$ cat config.mk
export PLATFORM = ihp-sg13g2
export DESIGN_NAME = mux_sel_sequencer
export DESIGN_NICKNAME = d
export VERILOG_FILES = /design/src/rtl/mux_seq_pkg.sv /design/src/rtl/mux_sel_sequencer_btn_debounce.sv /design/src/rtl/mux_sel_sequencer.sv
export SDC_FILE = /design/constraint.sdc
export NUM_CORES = 1
export LEC_CHECK = 0
export BUFFER_PORTS_ARGS = -buffer_cell sg13g2_buf_2
export CORE_MARGIN = 22
export CORE_UTILIZATION = 40
export CTS_BUF_LIST = sg13g2_buf_16
export DETAILED_ROUTE_END_ITERATION = 8
export PLACE_DENSITY = 0.64
export SYNTH_ARGS = -nofsm -noshare
export SYNTH_HDL_FRONTEND = slang
export SYNTH_HIERARCHICAL = 1
export SYNTH_SLANG_ARGS = --single-unit
$ cat constraint.sdc
create_clock -name clk -period 1.5 [get_ports clk]
set_input_delay 0.15 -clock clk [delete_from_list [all_inputs] [get_ports clk]]
set_output_delay 0.15 -clock clk [all_outputs]
set_load 0.01 [all_outputs]
$ cat src/rtl/mux_seq_pkg.sv
// mux_seq_pkg -- shared types and constants for the select-mux driver stage.
//   sel_e        : select state code, value is {s1, s0} driven to the mux
//   SYNC_STAGES  : depth of every input synchroniser
//   DEF_*        : default timing for a 100 MHz board clock
package mux_seq_pkg;

  typedef enum logic [1:0] {
    SEL_U = 2'b00,
    SEL_V = 2'b01,
    SEL_W = 2'b10
  } sel_e;

  localparam int SYNC_STAGES    = 2;

  localparam int DEF_DEB_CYCLES = 1000000;    // 10 ms
  localparam int DEF_DEB_W      = 20;
  localparam int DEF_AUTO_DIV   = 100000000;  // 1 s
  localparam int DEF_AUTO_W     = 27;

endpackage

$ cat src/rtl/mux_sel_sequencer_btn_debounce.sv
// btn_debounce -- synchroniser, debounce counter and rising-edge strobe for
// one bouncy push button.
//   clk, rst  : system clock, asynchronous active-high reset
//   btn_raw   : raw button, asynchronous to clk
//   btn_rise  : one-cycle strobe on the cycle after the debounced level rises
// Parameters: DEB_CYCLES (stable cycles needed for a level change), DEB_W
// (counter width, 2^DEB_W > DEB_CYCLES).
module btn_debounce
  import mux_seq_pkg::*;
#(
  parameter int DEB_CYCLES = DEF_DEB_CYCLES,
  parameter int DEB_W      = DEF_DEB_W
) (
  input  logic clk,
  input  logic rst,
  input  logic btn_raw,
  output logic btn_rise
);

  logic [SYNC_STAGES-1:0] sync;
  logic [DEB_W-1:0]       cnt;
  logic                   lvl;
  logic                   lvl_d;
  logic                   btn_s;

  assign btn_s = sync[SYNC_STAGES-1];

  always_ff @(posedge clk or posedge rst) begin
    if (rst) begin
      sync  <= '0;
      cnt   <= '0;
      lvl   <= 1'b0;
      lvl_d <= 1'b0;
    end else begin
      sync  <= {sync[SYNC_STAGES-2:0], btn_raw};
      lvl_d <= lvl;
      // Any cycle of agreement restarts the count, so a bounce never
      // accumulates across glitches.
      if (btn_s == lvl) begin
        cnt <= '0;
      end else if (cnt == DEB_W'(DEB_CYCLES - 1)) begin
        lvl <= ~lvl;
        cnt <= '0;
      end else begin
        cnt <= cnt + 1'b1;
      end
    end
  end

  assign btn_rise = lvl & ~lvl_d;

endmodule

$ cat src/rtl/mux_sel_sequencer.sv
// mux_sel_sequencer -- upstream driver for the two-level select mux.
// Synchronises the board switches into u/v/w, steps the select code
// U -> V -> W -> U on a debounced button press or an auto-cycle timer, and
// produces the golden mux result exp_m.
//   clk, rst            : system clock, asynchronous active-high reset
//   sw_u/sw_v/sw_w      : raw data switches
//   btn_step            : raw step button (bouncy)
//   auto_en             : raw switch, 1 = step from the auto timer
//   m_in                : downstream mux output (self-check only)
//   u, v, w             : synchronised data to the mux
//   s0, s1, sel_state   : registered select code
//   step_pulse          : high for the cycle in which the select changed
//   exp_m               : golden mux output
//   chk_err             : sticky m_in vs exp_m mismatch
// Build option: define SELF_CHECK_EN to build the m_in compare; otherwise
// m_in is ignored and chk_err is constant 0.
module mux_sel_sequencer
  import mux_seq_pkg::*;
#(
  parameter int DEB_CYCLES = DEF_DEB_CYCLES,
  parameter int DEB_W      = DEF_DEB_W,
  parameter int AUTO_DIV   = DEF_AUTO_DIV,
  parameter int AUTO_W     = DEF_AUTO_W
) (
  input  logic       clk,
  input  logic       rst,
  input  logic       sw_u,
  input  logic       sw_v,
  input  logic       sw_w,
  input  logic       btn_step,
  input  logic       auto_en,
  input  logic       m_in,
  output logic       u,
  output logic       v,
  output logic       w,
  output logic       s0,
  output logic       s1,
  output logic [1:0] sel_state,
  output logic       step_pulse,
  output logic       exp_m,
  output logic       chk_err
);

  localparam int NUM_SW = 4;

  // switch synchronisers: index 0..3 = u, v, w, auto_en
  logic [NUM_SW-1:0]                  sw_raw;
  logic [NUM_SW-1:0][SYNC_STAGES-1:0] sw_sync;
  logic                               auto_en_s;

  assign sw_raw = {auto_en, sw_w, sw_v, sw_u};

  always_ff @(posedge clk or posedge rst) begin
    if (rst) begin
      sw_sync <= '0;
    end else begin
      for (int i = 0; i < NUM_SW; i++)
        sw_sync[i] <= {sw_sync[i][SYNC_STAGES-2:0], sw_raw[i]};
    end
  end

  assign u         = sw_sync[0][SYNC_STAGES-1];
  assign v         = sw_sync[1][SYNC_STAGES-1];
  assign w         = sw_sync[2][SYNC_STAGES-1];
  assign auto_en_s = sw_sync[3][SYNC_STAGES-1];

  // button path
  logic btn_rise;

  btn_debounce #(
    .DEB_CYCLES (DEB_CYCLES),
    .DEB_W      (DEB_W)
  ) u_btn (
    .clk      (clk),
    .rst      (rst),
    .btn_raw  (btn_step),
    .btn_rise (btn_rise)
  );

  // auto tick: held at 0 in button mode so the first auto step lands a full
  // AUTO_DIV cycles after auto mode is entered
  logic [AUTO_W-1:0] tick;
  logic              auto_wrap;
  logic              step;

  assign auto_wrap = auto_en_s & (tick == AUTO_W'(AUTO_DIV - 1));
  assign step      = auto_en_s ? auto_wrap : btn_rise;

  always_ff @(posedge clk or posedge rst) begin
    if (rst)            tick <= '0;
    else if (!auto_en_s) tick <= '0;
    else if (auto_wrap) tick <= '0;
    else                tick <= tick + 1'b1;
  end

  // select FSM
  sel_e state_q, state_d;

  always_ff @(posedge clk or posedge rst) begin
    if (rst) begin
      state_q    <= SEL_U;
      step_pulse <= 1'b0;
    end else begin
      state_q    <= state_d;
      step_pulse <= step;
    end
  end

  always_comb begin
    state_d = state_q;
    case (state_q)
      SEL_U:   if (step) state_d = SEL_V;
      SEL_V:   if (step) state_d = SEL_W;
      SEL_W:   if (step) state_d = SEL_U;
      default: state_d = SEL_U;  // illegal 2'b11 recovers unconditionally
    endcase
  end

  always_comb begin
    sel_state = state_q;
    s0        = state_q[0];
    s1        = state_q[1];
  end

  assign exp_m = s1 ? w : (s0 ? v : u);

`ifdef SELF_CHECK_EN
  // The mux output is allowed to settle for the step cycle and the one after.
  logic step_pulse_d;

  always_ff @(posedge clk or posedge rst) begin
    if (rst) begin
      step_pulse_d <= 1'b0;
      chk_err      <= 1'b0;
    end else begin
      step_pulse_d <= step_pulse;
      if (!step_pulse && !step_pulse_d && (m_in != exp_m))
        chk_err <= 1'b1;
    end
  end
`else
  logic unused_m_in;
  assign unused_m_in = m_in;
  assign chk_err     = 1'b0;
`endif

endmodule

Word level (Yosys, flattened, before mapping). Index checks and enable logic that the tools add are counted.

Output and inout port bits: 10. Input port bits: 8. Logic and storage cells: 40. Register bits: 62.

$add $sub $neg: 2. Equality and inequality tests: 8. Bitwise operators: 5. Reduce and logical (&&, ||, !) cells: 3. Muxes and demuxes: 11.

Operator list (number): 27-bit two-way mux (2); 20-bit two-way mux (2); 27-bit by 1-bit adder with 27-bit output, second input constant (1); 27-bit == test, second input constant (1); 20-bit by 1-bit adder with 20-bit output, second input constant (1); 20-bit == test, second input constant (1); 2-bit two-way mux (3); 2-bit != test, second input constant (3); 2-bit case mux with 3 select lines (1); 1-bit two-way mux (3); 1-bit inverter (3); 3-bit AND reduction (1); 1-bit bitwise AND (2); 2-bit by 1-bit == test with 1-bit output, second input constant (1); 2-bit == test, second input constant (1); 2-bit zero test (1); 2-bit AND reduction (1); 1-bit == test (1).

Longest topological paths before layout. Gate-level depths: netlist of the first run.

Depth in word-level cells: 5. Mapped depth: 6. Depth with buffers taken out: 5.

Hierarchy. Netlist of the first run, hierarchy kept.

Modules (own cells, without submodules): mux_sel_sequencer (sequential area each 1861.6 um^2, area an instance 3095.4 um^2, cells each 161, times used 1); btn_debounce (sequential area each 1175.7 um^2, area an instance 2101.1 um^2, cells each 113, times used 1).

Worst setup path after synthesis of the first run. No wires, ideal clock.

Kind: reg-to-reg. From: register tick[0]. To: register tick[24]. Cell stages (with the launch flop): 6. Data arrival time: 1.125 ns. Path buffers: 0. Data required time: 1.378 ns. Period minus slack after synthesis: 1.246 ns. Library setup time: 0.122 ns. Setup slack: 0.254 ns. Cells stage by stage: dfrbpq_1 > nand4_1 > nor4_1 > nand3_1 > xor2_1 > nor2_1.

Longest elaborated chain between the ends: 4. Elaborated cells on any way between the ends: 5. Those cells by class: add/sub: 1; eq/ne: 1; mux: 2; bitwise: 1.

RTL lines: start, declared (RTL line mux_sel_sequencer.sv:82) `logic [AUTO_W-1:0] tick;`; start signal, assigned (RTL line mux_sel_sequencer.sv:93) `else tick <= tick + 1'b1;`; parallel branches: the longest is 2 deep, another holds 27-bit by 1-bit adder with 27-bit output; 27-bit two-way mux * (RTL line mux_sel_sequencer.sv:92) `else if (auto_wrap) tick <= '0;`; 27-bit two-way mux * (RTL line mux_sel_sequencer.sv:91) `else if (!auto_en_s) tick <= '0;`.

Every way passes the cells marked *. A chain may end at the register's enable or synchronous reset.

Worst setup path in the final report of the first run.
From: register tick[11]. To: register tick[16].

Same word-level chain as after synthesis.

==> out/results.tsv, run 1 <==
stage	metric	value	unit
run_status	outcome	finished with violations	
run_status	failing checks	fanout limit	
global_route	largest net degree at the start of global routing	17	
synth	Avg Cell Area, Syn	19.0	um^2
layout	share of cells above drive strength 1	0.128	
synth	syn_nets	282	
route	router iterations before antenna repair	4	
worst_setup_path	CP Max Fanout	4	
synth	cells after synthesis	274	
power_and_ir_drop	clock power share	0.486	
worst_setup_path	worst path bufs/invs	1	
synth	warnings from Yosys	4	
power_and_ir_drop	net load switching power	0.627	mW
sta	# setup viols final	0	
sta	worst-margin pin slew	0.372	ns
power_and_ir_drop	Logic pwr share	0.014	
layout	P&R area growth vs syn	19.6	%
worst_setup_path	slowest stage delay, CP	0.27	ns
floorplan	Tapcells	0	
worst_setup_path	top cell family by delay on the critical path	simple AND/OR/NAND/NOR gates	
place	IO buf count	15	
global_route	first-pass GRT wire length	11.8	mm
synth	Yosys top cell area share	0.584	
clock_tree	postcts setup bufs	0	
clock_tree	root buffer cell	buf_16	
layout	Final Util	0.498	
sta	Clock Skew	0.00352	ns
worst_setup_path	Worst EP required	1.59	ns
sta	Max Clock Freq	750	MHz
layout	Final #Nets	329	
flow_run	MaxCap Viol Count	0	
worst_setup_path	Setup crit end kind	flip-flop	
global_route	initial antenna violation count	0	
place	DP Worst Slack	0.181	ns
worst_setup_path	Max stage delay cell, worst path	o21ai_1	
power_and_ir_drop	LEAKAGE	434	nW
route	Vias	1913	
synth	library cells used by synthesis	28	
layout	most common cell after layout, fill and taps aside	dfrbpq_1	
place	routability cong.	0.456	
power_and_ir_drop	Switching Share	0.138	
power_and_ir_drop	Design Power	4.54	mW
floorplan	die height	158	um
route	WL/cell	21.9	um
clock_tree	clock buffer depth	2	
sta	pins over their fanout limit	1	
worst_setup_path	worst path arrival time	1.42	ns
sta	Tmin final	1.33	ns
synth	Synth Flop Type	dfrbpq_1	
floorplan	row count	29	
clock_tree	Clock Latency Late Sink	0.21	ns
synth	sequential area share after synthesis	0.584	
sta	Max Slew Vio Count	0	
power_and_ir_drop	pwr dens	731	nW/um^2
power_and_ir_drop	Seq pwr share	0.500	
route	DRT Metal2 WL	4.08	mm
global_route	remaining global-route overflow	0	
synth	Cell Area, Synth	5200	um^2
worst_hold_path	Min-Delay Path Class	primary input to flip-flop	
route	number of routed nets with antenna violations	0	
worst_setup_path	crit start category	flip-flop	
floorplan	Initial Util	0.417	
worst_setup_path	Crit Path Class	flip-flop to flip-flop	
place	hpwl dp	5.14	mm
layout	antenna cells	0	
sta	Sum Neg Setup Slack	0	ns
sta	RSZ-0062 raised after global routing	false	
sta	worst setup margin	0.167	ns
sta	final hold vios	0	
power_and_ir_drop	Cell Int Power	3.92	mW
global_route	GR Util All Layers	0.0432	
floorplan	Die ar.	25000	um^2
route	DRT Wirelength	7.03	mm
clock_tree	CTS Sinks	62	
power_and_ir_drop	worst vdd ir	6.70	mV
sta	final period utilization	0.889	
clock_tree	CTS buffer count	17	
floorplan	Die X	158	um
clock_tree	Reg clk slew, reported paths	0.02	ns
clock_tree	cts repair resizes	0	
route	Routed Metal3 length	2.88	mm
worst_setup_path	cell-by-cell trace of the critical path	nor4_1, and3_1, nand4_1, o21ai_1, buf_1, nor2_1	
layout	leading cell types in the layout, fill and taps excluded	dfrbpq_1 (62), nor2_1 (47), xor2_1 (23)	
synth	Seq cells post-synth	62	
clock_tree	TritonCTS clock tree	done	
clock_tree	H-Tree Depth	4	
route	DRC	0	
synth	synth top area cells	dfrbpq_1 (58%), nor2_1 (6.6%), xor2_1 (6.4%)	
clock_tree	Hold Buf Count CTS	0	
sta	Max-slew headroom	0.852	
floorplan	core area	12500	um^2
route	vias per cell	5.96	
synth	largest area contributor in the netlist	dfrbpq_1	
global_route	vias in the first global route	2003	
floorplan	num ports	18	
route	Metal4 Routed Length	71	um
route	Initial DRC Count	93	
[cell usage after synthesis, types with 2 or more instances]
cell type and count:
and3_1 4, nand3_1 12, buf_1 6, dfrbpq_1 62, nor4_2 2, and4_1 3
and2_1 6, xnor2_1 17, buf_4 2, nand3b_1 3, o21ai_1 7, xor2_1 23
inv_1 11, nor2b_1 8, nor4_1 6, nor3_1 4, nand2_1 18, nor2_1 47
nand4_1 16, a21oi_1 5, mux2_1 5
[stage by stage]
| stage | hold slack (ns) | cells | instance area, um^2 |
|---|---|---|---|
| detailed placement | 0.185 | 302 | 5430 |
| floorplan | 0.182 | 274 | 5200 |
| global placement | 0.185 | 302 | 5430 |
| CTS | 0.00512 | 321 | 6210 |
| finish | 0.0275 | 321 | 6210 |
| global route | 0.00335 | 321 | 6210 |
[per-layer routing]
layer / track usage / share of wire / vias up
Metal4: 0 / 0.010 / 0
Metal1: - / - / 1069
Metal3: 0.0663 / 0.41 / 19
Metal2: 0.112 / 0.58 / 825
Metal5: 0 / 0 / -
[path summary, 6_finish.rpt]
kind / startpoint / cells past startpoint / slack (ns) / end
max in group asynchronous: rst / 4 / 0.87 / tick[0]
min in group asynchronous: rst / 2 / 0.19 / u_btn/lvl
hold / removal: btn_step / 1 / 0.03 / u_btn/sync[0]
hold reg to reg: sw_sync[2] / 0 / 0.19 / v
setup reg to reg: tick[11] / 6 / 0.17 / tick[16]
setup / recovery: tick[11] / 6 / 0.17 / tick[16]
[logic make-up after synthesis]
| logic type | after synthesis | share of synthesized area |
|---|---|---|
| simple gates | 134 | 0.237 |
| flops | 62 | 0.584 |
| xor+xnor | 40 | 0.112 |
| buf+inv | 20 | 0.0272 |
| compound gates | 12 | 0.0209 |
| mux | 5 | 0.0175 |
| other cells | 1 | 0.00140 |
[layout make-up]
cell class	instances	area (um^2)
clock buffers	17	771
clock inverters	2	10.9
fillers	677	6260
inverters	11	59.9
multi-input cells	191	2010
flip-flops and latches	62	3040
tie cells	1	7.26
repair buffers	37	318
[power groups by stage]
stage	Clock (mW)	Sequential, mW	Combinational, mW
floorplan	0	2.29	0.0386
global placement	0	2.29	0.0663
detailed placement	0	2.29	0.0672
CTS	2.25	2.27	0.0674
global route	2.31	2.27	0.0746
finish	2.21	2.27	0.0657
[flip-flops by register name, summed over array words and instances, names as in the netlist]
signal,cells
w,1
step_pulse,1
u_btn/lvl_d,1
sw_sync,4
u_btn/cnt,20
tick,27
u_btn/sync,2
v,1
sel_state,2
auto_en_s,1
u,1
u_btn/lvl,1
No activity file was read; power rests on OpenSTA's default activity.
==> run 2: changes to the inputs <==
==> constraint.sdc (replaced) <==
create_clock -name clk -period 1.5 [get_ports clk]
set_input_delay 0.15 -clock clk [delete_from_list [all_inputs] [get_ports clk]]
set_output_delay 0.15 -clock clk [all_outputs]
set_load 0.1 [all_outputs]
==> run 2 against run 1 <==
  * Sequential power barely moved
  * Via count rose by 4.2%
  * Die area did not move
  * Core utilization rose by 0.71 points
  * Combinational power rose by 36%
  * Hold slack barely moved
  * Critical endpoint is now tick[23]
  * Global-route usage rose by 0.16 points
  * Register-to-register slack improved by 0.02 ns
  * Largest power group is now clock
  * The flow still finishes with violations (fanout limit)
  * Sequential share of layout area fell by 0.60 points
  * Clock skew rose by 0.0037 ns
  * Critical path type unchanged
  * Critical path depth rose by 1
==> out/results.tsv, run 2 (synthesized netlist as in run 1, its figures left out) <==
stage	metric	value	unit	change
run_status	outcome	finished with violations		
run_status	failing checks	fanout limit		
flow_run	MaxCap Viol Count	0		unchanged
global_route	initial antenna violation count	0		unchanged
layout	leading cell types in the layout, fill and taps excluded	dfrbpq_1 (59), nor2_1 (47), inv_1 (26)		
sta	worst setup margin	0.186	ns	+0.0195 ns
sta	final hold vios	0		unchanged
floorplan	core area	12500	um^2	unchanged
place	hpwl dp	5.28	mm	+2.7%
worst_setup_path	Crit Path Class	flip-flop to flip-flop		
floorplan	Die ar.	25000	um^2	unchanged
layout	P&R area growth vs syn	21.3	%	
sta	Sum Neg Setup Slack	0	ns	unchanged
floorplan	row count	29		unchanged
clock_tree	CTS buffer count	17		unchanged
sta	Clock Skew	0.00727	ns	+0.00374 ns
sta	Tmin final	1.31	ns	-0.0195 ns
floorplan	num ports	18		unchanged
floorplan	Tapcells	0		unchanged
power_and_ir_drop	worst vdd ir	7.25	mV	+8.2%
floorplan	Initial Util	0.417		unchanged
global_route	vias in the first global route	2117		+5.7%
layout	FF/Latch Area	3040	um^2	+0.18%
place	routability cong.	0.456		about the same
layout	most common cell after layout, fill and taps aside	dfrbpq_1		
sta	Max Clock Freq	761	MHz	+1.5%
power_and_ir_drop	LEAKAGE	428	nW	-1.4%
worst_hold_path	Min-Delay Path Class	primary input to flip-flop		
worst_hold_path	HP Start	btn_step		
global_route	GR Util All Layers	0.0448		+0.00163
layout	max reg flops	27		unchanged
clock_tree	H-Tree Depth	4		unchanged
worst_setup_path	worst reg2reg startpoint	tick[0]		
clock_tree	TritonCTS clock tree	done		
sta	Max-slew headroom	0.879		+0.0275
worst_setup_path	worst reg2reg setup slack	0.19	ns	+0.02 ns
layout	area of the multi-input gates	2010	um^2	unchanged
clock_tree	postcts setup bufs	0		unchanged
worst_setup_path	CP Max Fanout	8		+4
route	Initial DRC Count	57		-39%
worst_setup_path	Worst R2R Path Depth	7		+1
clock_tree	Clock Latency Late Sink	0.21	ns	about the same
global_route	first-pass GRT wire length	12.6	mm	+6.6%
power_and_ir_drop	Cell Int Power	3.94	mW	+0.74%
clock_tree	clock buffer depth	2		unchanged
worst_setup_path	Setup crit end kind	flip-flop		
global_route	remaining global-route overflow	0		unchanged
sta	# setup viols final	0		unchanged
route	Vias	1994		+4.2%
worst_setup_path	reg2reg end	tick[23]		
power_and_ir_drop	net load switching power	0.700	mW	+12%
route	router iterations before antenna repair	4		unchanged
sta	pins over their fanout limit	1		unchanged
power_and_ir_drop	clock power share	0.491		+0.005
route	WL/cell	22.2	um	+1.3%
clock_tree	cts repair resizes	0		unchanged
route	number of routed nets with antenna violations	0		unchanged
power_and_ir_drop	Design Power	4.65	mW	+2.2%
clock_tree	root buffer cell	buf_16		
worst_setup_path	crit start category	flip-flop		
power_and_ir_drop	pwr dens	737	nW/um^2	+0.80%
layout	antenna cells	0		unchanged
route	vias per cell	5.93		-0.42%
place	IO buf count	15		unchanged
global_route	largest net degree at the start of global routing	17		unchanged
sta	RSZ-0062 raised after global routing	false		
worst_setup_path	Worst EP required	1.59	ns	about the same
power_and_ir_drop	Switching Share	0.151		+0.0126
layout	Final #Nets	331		+0.61%
worst_hold_path	hold depth	1		unchanged
clock_tree	Hold Buf Count CTS	0		unchanged
sta	worst-margin pin slew	0.303	ns	-0.0690 ns
worst_hold_path	Worst Hold Path EP	u_btn/sync[0]		
power_and_ir_drop	Logic pwr share	0.019		+0.005
layout	Largest Register	tick		
place	DP Worst Slack	0.201	ns	+0.0207 ns
floorplan	die height	158	um	unchanged
sta	final period utilization	0.876		-0.0130
layout	share of cells above drive strength 1	0.128		+0.000250
sta	Max Slew Vio Count	0		unchanged
route	DRT Wirelength	7.45	mm	+6.0%
clock_tree	CTS Sinks	62		unchanged
floorplan	Die X	158	um	unchanged
layout	largest registers	tick: 27 flops, u_btn/cnt: 20 flops, sw_sync: 4 flops		
layout	# fillers	675		-0.30%
clock_tree	Reg clk slew, reported paths	0.02	ns	about the same
power_and_ir_drop	Seq pwr share	0.489		-0.011
worst_setup_path	worst path arrival time	1.40	ns	-0.02 ns
route	DRC	0		unchanged
[run 2: cell count changes in the layout (fill, tap and decap cells not counted), sizes merged]
cell  change
buf       +2
inv      +13
[run 2: per-layer routing]
metal | global-route usage | wire (um) | vias up
Metal5 | 0 | 0 | -
Metal4 | 0 | 100 | 0
Metal3 | 0.0646 | 2970 | 17
Metal2 | 0.122 | 4380 | 889
Metal1 | - | - | 1088
[run 2: worst max-delay path by stage]
stage                     slack, ns  cells past startpoint    startpoint      endpoint
after floorplan                0.04                      1  sel_state[1]         exp_m
after global placement         0.21                      7       tick[1]      tick[14]
after detailed placement       0.20                      5       tick[1]  sel_state[0]
after CTS                      0.17                      7       tick[1]      tick[23]
after global routing           0.04                      7       tick[1]      tick[23]
final                          0.19                      7       tick[0]      tick[23]
[run 2: cell type report]
class / count / share of cell area
inverter: 11 / 0.00950
multi-input combinational: 191 / 0.319
clock buffer: 17 / 0.122
tie: 1 / 0.00115
timing repair buffer: 39 / 0.0524
clock inverter: 15 / 0.0130
sequential: 62 / 0.483
[run 2: per-stage QoR]
stage	util	hold slack, ns	instance area, um^2	cells
global placement	0.437	0.185	5450	304
global route	0.505	0.0114	6300	336
CTS	0.505	0.0135	6300	336
detailed placement	0.437	0.184	5450	304
floorplan	-	0.182	5200	274
finish	0.505	0.0272	6300	336
[run 2: power groups by stage]
stage,Clock (mW),Sequential (mW),Combinational (mW)
floorplan,0,2.30,0.0473
detailed placement,0,2.29,0.0900
global route,2.39,2.27,0.0990
finish,2.28,2.27,0.0896
global placement,0,2.29,0.0894
CTS,2.31,2.27,0.0912
[run 2: critical path, cell delays in order, from the launching register on]
cell and delay [ns]:
dfrbpq_1 0.22, nand4_1 0.16, buf_1 0.14, nor2_1 0.21, buf_8 0.14, nand4_1 0.13
xor2_1 0.13, nor2_1 0.06
==> run 3: changes to the inputs <==
--- a/config.mk
+++ b/config.mk
@@ -8,7 +8,7 @@
 export BUFFER_PORTS_ARGS = -buffer_cell sg13g2_buf_2
 export CORE_MARGIN = 22
 export CORE_UTILIZATION = 40
-export CTS_BUF_LIST = sg13g2_buf_16
+export CTS_BUF_LIST = sg13g2_buf_2 sg13g2_buf_4 sg13g2_buf_8
 export DETAILED_ROUTE_END_ITERATION = 8
 export PLACE_DENSITY = 0.64
 export SYNTH_ARGS = -nofsm -noshare
==> run 3 against run 2 <==
  * The flow still finishes with violations (fanout limit)
  * Sequential power about the same
  * Clock skew decreased by 0.0015 ns
  * Core utilization decreased by 2.0 points
  * Largest power group is now registers
  * Critical endpoint is now sel_state[0]
  * Die area unchanged
  * Highest routed layer unchanged
==> out/results.tsv, run 3 (synthesized netlist as in run 1, its figures left out) <==
stage	metric	value	unit	change
route	WL/cell	21.2	um	-4.2%
sta	Clock Skew	0.00576	ns	-0.00151 ns
route	DRC	0		unchanged
floorplan	row count	29		unchanged
worst_setup_path	slowest stage delay, CP	0.26	ns	+0.04 ns
floorplan	Die ar.	25000	um^2	unchanged
layout	P&R area growth vs syn	16.5	%	
floorplan	core area	12500	um^2	unchanged
worst_setup_path	worst path arrival time	1.53	ns	+0.13 ns
global_route	largest net degree at the start of global routing	17		unchanged
layout	most common cell after layout, fill and taps aside	dfrbpq_1		
route	Initial DRC Count	57		unchanged
route	vias per cell	5.86		-1.2%
clock_tree	Reg clk slew, reported paths	0.03	ns	about the same
floorplan	Tapcells	0		unchanged
layout	# fillers	694		+2.8%
global_route	first-pass GRT wire length	12.3	mm	-2.6%
worst_setup_path	cell-by-cell trace of the critical path	and3_1, and3_1, nand4_1, o21ai_1, mux2_1		
layout	Largest Register	tick		
place	IO buf count	15		unchanged
layout	leading cell types in the layout, fill and taps excluded	dfrbpq_1 (59), nor2_1 (47), buf_2 (30)		
worst_setup_path	Setup crit end kind	flip-flop		
place	hpwl dp	5.28	mm	unchanged
route	DRT Wirelength	7.25	mm	-2.8%
clock_tree	CTS buffer count	17		unchanged
sta	pins over their fanout limit	1		unchanged
floorplan	die height	158	um	unchanged
power_and_ir_drop	pwr dens	629	nW/um^2	-15%
sta	Tmin final	1.32	ns	+0.00501 ns
power_and_ir_drop	worst vdd ir	3.65	mV	-50%
worst_hold_path	Min-Delay Path Class	primary input to async pin		
worst_setup_path	Max stage delay cell, worst path	o21ai_1		
clock_tree	CTS Sinks	62		unchanged
worst_setup_path	Crit Path Class	flip-flop to flip-flop		
sta	RSZ-0062 raised after global routing	false		
flow_run	MaxCap Viol Count	0		unchanged
power_and_ir_drop	LEAKAGE	435	nW	+1.8%
floorplan	Die X	158	um	unchanged
sta	final period utilization	0.879		+0.00334
layout	max reg flops	27		unchanged
run_status	failing checks	fanout limit		
sta	Max Slew Vio Count	0		unchanged
clock_tree	Clock Latency Late Sink	0.33	ns	+0.12 ns
clock_tree	H-Tree Depth	4		unchanged
sta	Sum Neg Setup Slack	0	ns	unchanged
route	number of routed nets with antenna violations	0		unchanged
global_route	initial antenna violation count	0		unchanged
place	dpl cells	304		unchanged
global_route	vias in the first global route	2128		+0.52%
floorplan	num ports	18		unchanged
clock_tree	postcts setup bufs	0		unchanged
worst_setup_path	CP Max Fanout	4		-4
worst_setup_path	Worst EP required	1.71	ns	+0.12 ns
floorplan	Initial Util	0.417		unchanged
layout	largest registers	tick: 27 flops, u_btn/cnt: 20 flops, sw_sync: 4 flops		
clock_tree	root buffer cell	buf_4		
clock_tree	clock buffer depth	2		unchanged
route	router iterations before antenna repair	4		unchanged
layout	share of cells above drive strength 1	0.164		+0.0362
layout	antenna cells	0		unchanged
worst_setup_path	crit start category	flip-flop		
layout	area of the multi-input gates	2010	um^2	unchanged
global_route	GR Util All Layers	0.0440		-0.000816
sta	final hold vios	0		unchanged
layout	Final #Nets	336		+1.5%
clock_tree	cts repair resizes	0		unchanged
sta	Max-slew headroom	0.879		about the same
sta	Max Clock Freq	758	MHz	-0.38%
sta	# setup viols final	0		unchanged
run_status	outcome	finished with violations		
worst_setup_path	critical path's most frequent cell	and3_1		
layout	Final Non-Filler Cells	341		+1.5%
global_route	remaining global-route overflow	0		unchanged
sta	worst-margin pin slew	0.304	ns	+0.00106 ns
place	routability cong.	0.456		unchanged
layout	FF/Latch Area	3040	um^2	unchanged
route	Vias	1999		+0.25%
clock_tree	TritonCTS clock tree	done		
[run 3: cell types whose count changed in the layout (fill, tap and decap cells not counted), sizes merged]
cell,previous run,this run
inv,26,13
buf,56,69
dlygate4sd3,0,5
[run 3: routing by layer]
| layer | up-vias | part of all wire | GRT usage | wire [um] |
|---|---|---|---|---|
| Metal5 | - | 0 | 0 | 0 |
| Metal4 | 0 | 0.0098 | 0 | 71 |
| Metal3 | 11 | 0.40 | 0.0656 | 2920 |
| Metal2 | 893 | 0.59 | 0.117 | 4250 |
| Metal1 | 1095 | - | - | - |
[run 3: layout make-up]
type                    count  share of cell area
clock buffers              30              0.0842
clock inverters             2             0.00180
inverters                  11             0.00989
multi-input cells         191               0.332
flip-flops and latches     62               0.503
tie cells                   1             0.00120
repair buffers             44              0.0680
[run 3: per-stage QoR]
step           utilization  hold WS [ns]  area [um^2]  power [mW]  worst slack, ns
3_5_place_dp         0.437         0.184         5450        2.38            0.201
5_1_grt              0.485         0.121         6050        3.93           0.0851
4_1_cts              0.485         0.126         6050        3.84            0.174
6_report             0.485         0.126         6050        3.81            0.181
3_3_place_gp         0.437         0.185         5450        2.38            0.210
2_1_floorplan            -         0.182         5200        2.35           0.0442
[run 3: worst max-delay path, delay by kind of cell (launching register included)]
kind            cells  cell delay (ns)
mux                 1             0.21
flops               1             0.21
simple gates        3             0.51
compound gates      1             0.26
[run 3: final timing paths]
check	from	endpoint	slack (ns)	cells past startpoint
worst max register to register	tick[20]	sel_state[0]	0.18	5
max in group asynchronous	rst	tick[23]	0.93	4
worst max-delay path	tick[20]	sel_state[0]	0.18	5
min in group clk	u_btn/sync[0]	u_btn/sync[1]	0.19	0
worst min register to register	u_btn/sync[0]	u_btn/sync[1]	0.19	0
worst min-delay path	rst	u_btn/sync[1]	0.13	2
[run 3: power breakdown]
group          total [mW]  switching (mW)  internal, mW
Clock                1.45           0.475         0.970
Sequential           2.27          0.0124          2.26
Combinational      0.0968          0.0664        0.0303
[run 3: repair_timing]
item | 4_1_cts | 5_1_grt
hold endpoints to repair | 5 | 0
hold buffers | 5 | 0
endpoints found under the setup margin | 0 | 0
